==> src/rtl/sprite_pixel_fifo_pkg.sv <==
// Shared types and defaults for the PPU pixel FIFO.
// Latency: n/a (declarations only).
// Backpressure: n/a (declarations only).
//
// Contents: default pixel/attribute/row widths, the transparent colour
// index and the default-width FIFO entry struct.
package sprite_fifo_pkg;

    localparam int DEF_PIX_W   = 2;
    localparam int DEF_ATTR_W  = 2;
    localparam int DEF_ROW_LEN = 8;

    // Colour index 0 is see-through; mixing treats it as "slot free".
    localparam logic [DEF_PIX_W-1:0] PIX_TRANSPARENT = '0;

    typedef struct packed {
        logic [DEF_PIX_W-1:0]  color;
        logic [DEF_ATTR_W-1:0] attr;
    } pix_entry_t;

endpackage

==> src/rtl/sprite_pixel_fifo_row_merge.sv <==
// Orders an incoming tile row and decides which of its slots get written.
// Latency: combinational.
// Backpressure: none; the caller only uses the outputs on an accepted push.
//
// Ports:
//   row_color  ROW_LEN pixels as fetched, pixel 0 in the low bits
//   flip       reverse pixel order (pixel ROW_LEN-1 becomes slot 0)
//   mix        overlay the row onto the queued window instead of appending
//   win_color  colours currently stored at head+0..head+ROW_LEN-1
//   win_count  how many of those window slots hold live entries
//   wr_color   slot-ordered colours to write
//   wr_en      per-slot write enable
module pixel_row_merge
    import sprite_fifo_pkg::*;
#(
    parameter int PIX_W   = DEF_PIX_W,
    parameter int ROW_LEN = DEF_ROW_LEN,
    parameter int OCC_W   = 5
) (
    input  logic [ROW_LEN*PIX_W-1:0] row_color,
    input  logic                     flip,
    input  logic                     mix,
    input  logic [ROW_LEN*PIX_W-1:0] win_color,
    input  logic [OCC_W-1:0]         win_count,
    output logic [ROW_LEN*PIX_W-1:0] wr_color,
    output logic [ROW_LEN-1:0]       wr_en
);

    localparam logic [PIX_W-1:0] TRANSP = PIX_W'(PIX_TRANSPARENT);

    logic [ROW_LEN*PIX_W-1:0] row_ord;

    // Slot k holds the k-th pixel to be shown, after optional flip.
    always_comb begin
        row_ord = '0;
        for (int k = 0; k < ROW_LEN; k++) begin
            if (flip) begin
                row_ord[k*PIX_W +: PIX_W] = row_color[(ROW_LEN-1-k)*PIX_W +: PIX_W];
            end else begin
                row_ord[k*PIX_W +: PIX_W] = row_color[k*PIX_W +: PIX_W];
            end
        end
    end

    // Appends write every slot. A mix only touches live slots where the
    // existing pixel is transparent and the new one is not, so the earlier
    // (higher priority) sprite stays on top; slots past the live window
    // are plain appends.
    always_comb begin
        wr_color = row_ord;
        wr_en    = '1;
        for (int k = 0; k < ROW_LEN; k++) begin
            if (mix && (k < int'(win_count))) begin
                wr_en[k] = (win_color[k*PIX_W +: PIX_W] == TRANSP) &&
                           (row_ord[k*PIX_W +: PIX_W] != TRANSP);
            end
        end
    end

endmodule

==> src/rtl/sprite_pixel_fifo.sv <==
// Pixel FIFO: accepts whole tile rows, emits one pixel per T-cycle tick.
// Latency: popped pixel is registered, valid one clk after its pop tick.
// Backpressure: push_ready_out drops once a full row no longer fits.
//
// Optional feature: define SPRITE_FIFO_MIX_EN to add mix_in (sprite overlay).
// Ports:
//   clk_in, rst_n_in             clock, async active-low reset
//   tick_in                      T-cycle enable for push and pop
//   flush_in                     synchronous clear, independent of tick_in
//   push_valid_in/push_ready_out row handshake
//   row_color_in, row_attr_in    row pixels and shared attributes
//   flip_in                      horizontal flip of the row
//   pop_in                       pixel request
//   pixel_valid_out/_color/_attr popped pixel (1-clk valid pulse)
//   occupancy_out, empty_out     fill level
//   err_out                      sticky [0] push overflow, [1] pop underflow
module sprite_pixel_fifo
    import sprite_fifo_pkg::*;
#(
    parameter int PIX_W   = DEF_PIX_W,
    parameter int ATTR_W  = DEF_ATTR_W,
    parameter int ROW_LEN = DEF_ROW_LEN,
    parameter int DEPTH   = 16
) (
    input  logic                       clk_in,
    input  logic                       rst_n_in,
    input  logic                       tick_in,
    input  logic                       flush_in,
    input  logic                       push_valid_in,
    output logic                       push_ready_out,
    input  logic [ROW_LEN*PIX_W-1:0]   row_color_in,
    input  logic [ATTR_W-1:0]          row_attr_in,
    input  logic                       flip_in,
    input  logic                       pop_in,
`ifdef SPRITE_FIFO_MIX_EN
    input  logic                       mix_in,
`endif
    output logic                       pixel_valid_out,
    output logic [PIX_W-1:0]           pixel_color_out,
    output logic [ATTR_W-1:0]          pixel_attr_out,
    output logic [$clog2(DEPTH):0]     occupancy_out,
    output logic                       empty_out,
    output logic [1:0]                 err_out
);

    localparam int PTR_W = $clog2(DEPTH);
    localparam int OCC_W = $clog2(DEPTH) + 1;

    typedef struct packed {
        logic [PIX_W-1:0]  color;
        logic [ATTR_W-1:0] attr;
    } entry_t;

    entry_t mem [DEPTH];

    logic [PTR_W-1:0] rd_ptr, wr_ptr, head_nx, base_ptr, wr_nx;
    logic [OCC_W-1:0] occ, occ_pp, occ_nx;
    logic             pop_fire, push_fire, pop_err, push_err, mix_push;

    logic [ROW_LEN*PIX_W-1:0] win_color, wr_color;
    logic [ROW_LEN-1:0]       wr_en;

    assign push_ready_out = (occ <= OCC_W'(DEPTH - ROW_LEN));
    assign pop_fire       = tick_in && pop_in && (occ != '0);
    assign pop_err        = tick_in && pop_in && (occ == '0);
    assign push_fire      = tick_in && push_valid_in && push_ready_out;
    assign push_err       = tick_in && push_valid_in && !push_ready_out;

`ifdef SPRITE_FIFO_MIX_EN
    assign mix_push = push_fire && mix_in;
`else
    assign mix_push = 1'b0;
`endif

    // Head and fill level as seen after any same-tick pop; a mix overlays
    // from here, so the pixel leaving this tick is never overlaid.
    assign head_nx = rd_ptr + PTR_W'(pop_fire);
    assign occ_pp  = occ - OCC_W'(pop_fire);

    // For a mix, head'+occ' equals wr_ptr, so one base covers both the
    // overlay slots and the appended tail.
    assign base_ptr = mix_push ? head_nx : wr_ptr;

    always_comb begin
        win_color = '0;
        for (int k = 0; k < ROW_LEN; k++) begin
            win_color[k*PIX_W +: PIX_W] = mem[head_nx + PTR_W'(k)].color;
        end
    end

    pixel_row_merge #(
        .PIX_W   (PIX_W),
        .ROW_LEN (ROW_LEN),
        .OCC_W   (OCC_W)
    ) u_merge (
        .row_color (row_color_in),
        .flip      (flip_in),
        .mix       (mix_push),
        .win_color (win_color),
        .win_count (occ_pp),
        .wr_color  (wr_color),
        .wr_en     (wr_en)
    );

    always_comb begin
        occ_nx = occ_pp;
        wr_nx  = wr_ptr;
        if (push_fire) begin
            if (mix_push) begin
                occ_nx = (occ_pp > OCC_W'(ROW_LEN)) ? occ_pp : OCC_W'(ROW_LEN);
                // A full queue gives low bits 0, i.e. wr_ptr lands on head.
                wr_nx  = head_nx + occ_nx[PTR_W-1:0];
            end else begin
                occ_nx = occ_pp + OCC_W'(ROW_LEN);
                wr_nx  = wr_ptr + PTR_W'(ROW_LEN);
            end
        end
    end

    // Storage has no reset; gating on rst_n_in keeps a push that coincides
    // with reset from landing in the array.
    always_ff @(posedge clk_in) begin
        if (rst_n_in && push_fire && !flush_in) begin
            for (int k = 0; k < ROW_LEN; k++) begin
                if (wr_en[k]) begin
                    mem[base_ptr + PTR_W'(k)].color <= wr_color[k*PIX_W +: PIX_W];
                    mem[base_ptr + PTR_W'(k)].attr  <= row_attr_in;
                end
            end
        end
    end

    always_ff @(posedge clk_in or negedge rst_n_in) begin
        if (!rst_n_in) begin
            rd_ptr          <= '0;
            wr_ptr          <= '0;
            occ             <= '0;
            pixel_valid_out <= 1'b0;
            pixel_color_out <= '0;
            pixel_attr_out  <= '0;
            err_out         <= '0;
        end else if (flush_in) begin
            rd_ptr          <= '0;
            wr_ptr          <= '0;
            occ             <= '0;
            pixel_valid_out <= 1'b0;
            err_out         <= '0;
        end else begin
            pixel_valid_out <= pop_fire;
            if (pop_fire) begin
                pixel_color_out <= mem[rd_ptr].color;
                pixel_attr_out  <= mem[rd_ptr].attr;
            end
            rd_ptr  <= head_nx;
            wr_ptr  <= wr_nx;
            occ     <= occ_nx;
            err_out <= err_out | {pop_err, push_err};
        end
    end

    assign occupancy_out = occ;
    assign empty_out     = (occ == '0);

endmodule

==> config.mk <==
export PLATFORM = ihp-sg13g2
export DESIGN_NAME = sprite_pixel_fifo
export DESIGN_NICKNAME = d
export VERILOG_FILES = /design/src/rtl/sprite_pixel_fifo_pkg.sv /design/src/rtl/sprite_pixel_fifo_row_merge.sv /design/src/rtl/sprite_pixel_fifo.sv
export SDC_FILE = /design/constraint.sdc
export NUM_CORES = 1
export LEC_CHECK = 0
export ABC_AREA = 1
export ABC_CLOCK_PERIOD_IN_PS = 2600
export BUFFER_PORTS_ARGS = -buffer_cell sg13g2_buf_2
export CAP_MARGIN = 30
export CORE_ASPECT_RATIO = 1.75
export CORE_UTILIZATION = 61
export CTS_BUF_LIST = sg13g2_buf_4
export DETAILED_ROUTE_END_ITERATION = 8
export GPL_TIMING_DRIVEN = 0
export PLACE_DENSITY = 0.95
export SLEW_MARGIN = 5
export SYNTH_ARGS = -nofsm -noshare
export SYNTH_HDL_FRONTEND = slang
export SYNTH_SLANG_ARGS = --single-unit
==> constraint.sdc <==
create_clock -name clk_in -period 2.6 [get_ports clk_in]
set_clock_uncertainty 0.1 [all_clocks]
set_input_delay 0.52 -clock clk_in [delete_from_list [all_inputs] [get_ports clk_in]]
set_output_delay 0.52 -clock clk_in [all_outputs]
set_load 0.03 [all_outputs]
======== After elaboration in Yosys (flattened, before gate mapping) ========
Memory sizes are Yosys's and may differ from the RTL's. A register that Yosys moved wholly into a read port is not among the register bits.
Cells that the tools add are included.
cells by class
  $add $sub $neg .......................... 11
  magnitude comparators ................... 1
  multiplexer cells ....................... 17
  bitwise gates (word level) .............. 2
  reductions and logical operators ........ 15
operators by type and width
  kind                                                                    number
  2-bit 2-to-1 mux                                                        9
  4-bit by 3-bit adder with 4-bit output (second input constant)          4
  4-bit 2-to-1 mux                                                        3
  5-bit 2-to-1 mux                                                        2
  4-bit by 2-bit adder with 4-bit output (second input constant)          2
  1-bit logical AND                                                       8
  5-bit by 4-bit adder with 5-bit output (second input constant)          1
  5-bit by 4-bit <= comparator with 1-bit output (second input constant)  1
  5-bit zero test                                                         1
  5-bit nonzero test                                                      1
  5-bit by 1-bit subtractor with 5-bit output                             1
  4-bit by 1-bit adder with 4-bit output                                  1
  4-bit by 1-bit adder with 4-bit output (second input constant)          1
  4-bit adder (second input constant)                                     1
  1-bit zero test                                                         3
  1-bit 2-to-1 mux                                                        3
  2-bit bitwise OR                                                        1
  2-bit AND reduction                                                     1
  2-bit nonzero test                                                      1
  1-bit NOT                                                               1
storage, ports and cells
  register bits ........................... 16
  RAM bits ................................ 64
  output and inout bits ................... 14
  memories kept ........................... 1
memories
  memory  words  width  rd ports  clocked after Yosys merged registers in  wr ports  RTL line                 text
  mem     16     4      1         1                                        8         sprite_pixel_fifo.sv:54  entry_t mem [DEPTH];

======== Logic depth before layout (Yosys ltp) ========
  depth in word-level cells ............... 6
  gate-level depth with buffers ........... 9
  gate-level depth less buffers ........... 8

======== Cells and area by module ========
Synthesis repeated with hierarchy kept, for this count alone.
second synthesis, totals
  cell total of the unflattened synthesis .. 973
  area total of the unflattened synthesis .. 11428.9 µm²
modules (own cells, without submodules)
  module             instances  cells an instance  area each (µm²)  sequential area each (µm²)
  sprite_pixel_fifo  1          845                10260.4          3968.1
  pixel_row_merge    1          128                1168.5           0.0

======== Worst setup path before layout ========
OpenSTA, ideal clock, no wires.
  kind .................................... register -> output
  start ................................... register occ[0] (netlist: occupancy_out[0])
  end ..................................... output port empty_out
  arrival ................................. 0.725 ns
  data required time ...................... 1.980 ns
  slack ................................... 1.255 ns
  stages on the path, launching flop included .. 4
  cell sequence ........................... dfrbpq_1 -> nor2_2 -> nand3_1 -> inv_1
on the way
  longest elaborated chain between the ends .. 1
RTL lines
  item                    RTL line                  text
  from (decl)             sprite_pixel_fifo.sv:57   logic [OCC_W-1:0] occ, occ_pp, occ_nx;
  from (signal assigned)  sprite_pixel_fifo.sv:156  occ <= occ_nx;
  5-bit zero test         sprite_pixel_fifo.sv:162  assign empty_out = (occ == '0);
  to (decl)               sprite_pixel_fifo.sv:42   output logic empty_out,
Every way passes these cells.

==> flow_metrics.py <==
metrics = {
    "detailed_routing": {
        "vias": 2411,
        "finalWirelength_um": 9353,
        "drt_first_pass_iters": 4,
        "drc": 0,
        "viasPerCell": 5.740,
        "drt-initial-drc-count": 218,
        "ant_nets": 0,
        "routedWlPerCell_um": 22.27,
    },
    "grt": {
        "grt_first_pass_wirelength_um": 15040,
        "antenna_found_initial": 0,
        "overflow": 0,
        "track_usage_pct": 8.846,
        "grt_pass1_vias": 2370,
        "grt_start_max_net_pins": 9,
    },
    "die": {
        "n_tap_cell": 0,
        "fp.dieW_um": 102.4,
        "core-area_um2": 7566,
        "rows": 30,
        "ios": 39,
        "start_util_pct": 64.03,
        "die_y_um": 152.9,
        "die_area_um2": 15650,
    },
    "placed_design": {
        "dp_hpwl_um": 7584,
        "dp_cells": 408,
        "place.gp.congestion": 0.4800,
        "port_buffers": 38,
    },
    "status": {
        "status": "complete, no violations",
    },
    "setup_path": {
        "slowest_stage": "buf_1",
        "cp.required_ns": 2.60,
        "cp_common_cell": "buf_1",
        "worstPathCellList": "buf_2, buf_1, buf_1, nor2b_1, nand3_1, buf_4, buf_1, buf_8, buf_1, o21ai_1",
        "cp_num_buf_inv": 7,
        "cp_max_fo": 8,
        "crit_path_end_kind": "flip-flop",
        "crit_type": "in2reg",
        "cpPeakStageDelay_ns": 0.23,
        "cp_top_family": "buffers and inverters",
        "critPathArrivalTime_ns": 1.94,
        "startpoint_type": "primary input",
    },
    "sta": {
        "setup_violations": 0,
        "slew-limit-headroom_pct": 90.94,
        "tightest_slew_ns": 0.2271,
        "fin_crit_ns": 1.935,
        "drv_slew": 0,
        "rsz0062_at_grt": "no",
        "max_freq_mhz": 516.7,
        "setup-tns-final_ns": 0,
        "drv_fanout": 0,
        "final.period_utilization_pct": 74.43,
        "hold_viol": 0,
    },
    "pwr": {
        "finalPower_mw": 2.086,
        "leakage_nw": 149.4,
        "peakVddDrop_uv": 3230,
        "power_density_nw_per_um2": 363.8,
    },
    "clock_tree": {
        "cts_made_buffers": 9,
        "clkTransAtPathRegs_ns": 0.05,
        "postCtsSetupRepairBufs": 0,
        "numClockSinks": 53,
        "root_buffer": "buf_4",
        "clock_path_buffers": 2,
        "h-tree-depth": 3,
        "tritoncts": "done",
        "ctsHoldBuffers": 0,
        "clock_latency_ns": 0.24,
        "cts_resized": 0,
    },
    "layout": {
        "final_cells": 420,
        "drive_gt1_share_pct": 15.00,
        "diodes": 0,
        "area_growth_pct": 18.39,
        "fin_nets": 444,
        "final_util_pct": 75.80,
    },
    "yosys": {
        "synth-seq-cells": 53,
        "seq_area_frac_synth_pct": 53.60,
        "synth_area_leader_cell": "dfrbpq_1",
        "yosys-top-cells-area": "dfrbpq_1 54%, o21ai_1 13%, nand2_1 7.6%",
        "synth.distinct_cells": 22,
        "synthesis.area_um2": 4844,
        "ys_warn_count": 1,
        "yosys.area.top_type_share_pct": 53.60,
        "synth.avg_cell_area_um2": 15.38,
        "syn_inst": 315,
    },
    "run": {
        "drv_cap": 0,
    },
    "worst_hold_path": {
        "hold_path_class": "reg2reg",
    },
}
==> kinds of logic after synthesis <==
group	count (synthesis)	share of synthesized area, %
xor+xnor	1	0.2996
flops	53	53.60
other cells	1	0.1498
simple gates	117	20.07
compound gates	94	17.72
buf+inv	49	8.165
==> cell usage after synthesis <==
| library cell | instances |
|---|---|
| dfrbpq_1 | 53 |
| a21oi_1 | 23 |
| nor3_2 | 2 |
| buf_8 | 3 |
| nand2_2 | 1 |
| nand2_1 | 51 |
| buf_4 | 5 |
| o21ai_1 | 70 |
| xor2_1 | 1 |
| inv_1 | 31 |
| buf_1 | 9 |
| nor3_1 | 5 |
| inv_8 | 1 |
| nand4_1 | 2 |
| a21oi_2 | 1 |
| nand3_1 | 20 |
| nor2b_1 | 1 |
| nor2_1 | 12 |
| nand2b_1 | 19 |
| and2_1 | 1 |
| tiehi | 1 |
| nor2_2 | 3 |
==> metal layers <==
metal | vias up | routed length (µm) | track usage [%]
Metal1 | 1257 | - | -
Metal4 | 0 | 836 | 0.9317
Metal5 | - | 0 | 0
Metal2 | 1039 | 5129 | 25.93
Metal3 | 115 | 3387 | 10.75
==> sequential cells by signal, indices dropped and copies added, names as in the netlist <==
name,cells
mem,36
pixel_color_out,2
occupancy_out,5
pixel_valid_out,1
pixel_attr_out,2
wr_ptr,1
rd_ptr,4
err_out,2
==> report_power, final <==
| group | internal, mW | switching [mW] |
|---|---|---|
| clock | 0.131 | 0.168 |
| sequential | 1.36 | 0.0705 |
| combinational | 0.136 | 0.219 |
==> worst min-delay path: stages (launching register included) <==
cell and delay (ns):
dfrbpq_1 0.18, nand2_1 0.04, o21ai_1 0.04
==> final cells by class <==
type / count / area (µm²)
tie cells: 36 / 261.3
clock inverters: 3 / 16.33
plain buffers: 17 / 208.7
repair buffers: 58 / 489.9
clock buffers: 9 / 130.6
inverters: 32 / 186.9
fillers: 323 / 1831
flip-flops and latches: 53 / 2596
multi-input cells: 212 / 1845
==> metrics by stage <==
step,hold slack [ns],instance area (µm²),worst slack [ns]
6_report,0.1915,5735,0.6648
5_1_grt,0.2116,5735,0.5695
4_1_cts,0.1921,5735,0.6872
3_5_place_dp,0.1787,5588,0.4422
3_3_place_gp,0.1718,5443,1.054
2_1_floorplan,0.1646,5098,1.255
==> layout by cell type, fill, tap and decap left out, drive strengths merged <==
cell	n
xor2	1
nand2	52
nand3	20
nor2b	1
tiehi	36
inv	35
nor2	15
dfrbpq	53
a21oi	24
nand2b	19
o21ai	70
and2	1
nand4	2
buf	84
nor3	7
==> worst paths after layout <==
check                            startpoint           endpoint  slack (ns)  cells after the start
hold reg to reg                   mem[3][0]          mem[3][0]        0.19                      2
min in group asynchronous          rst_n_in    pixel_valid_out        0.49                      2
hold / removal                    mem[3][0]          mem[3][0]        0.19                      2
max in group asynchronous          rst_n_in  pixel_attr_out[0]        1.61                      3
setup reg to reg           occupancy_out[0]          mem[5][2]        0.92                     10
setup / recovery                   rst_n_in          mem[5][2]        0.66                     10
Power figures use the tool's default switching activity.
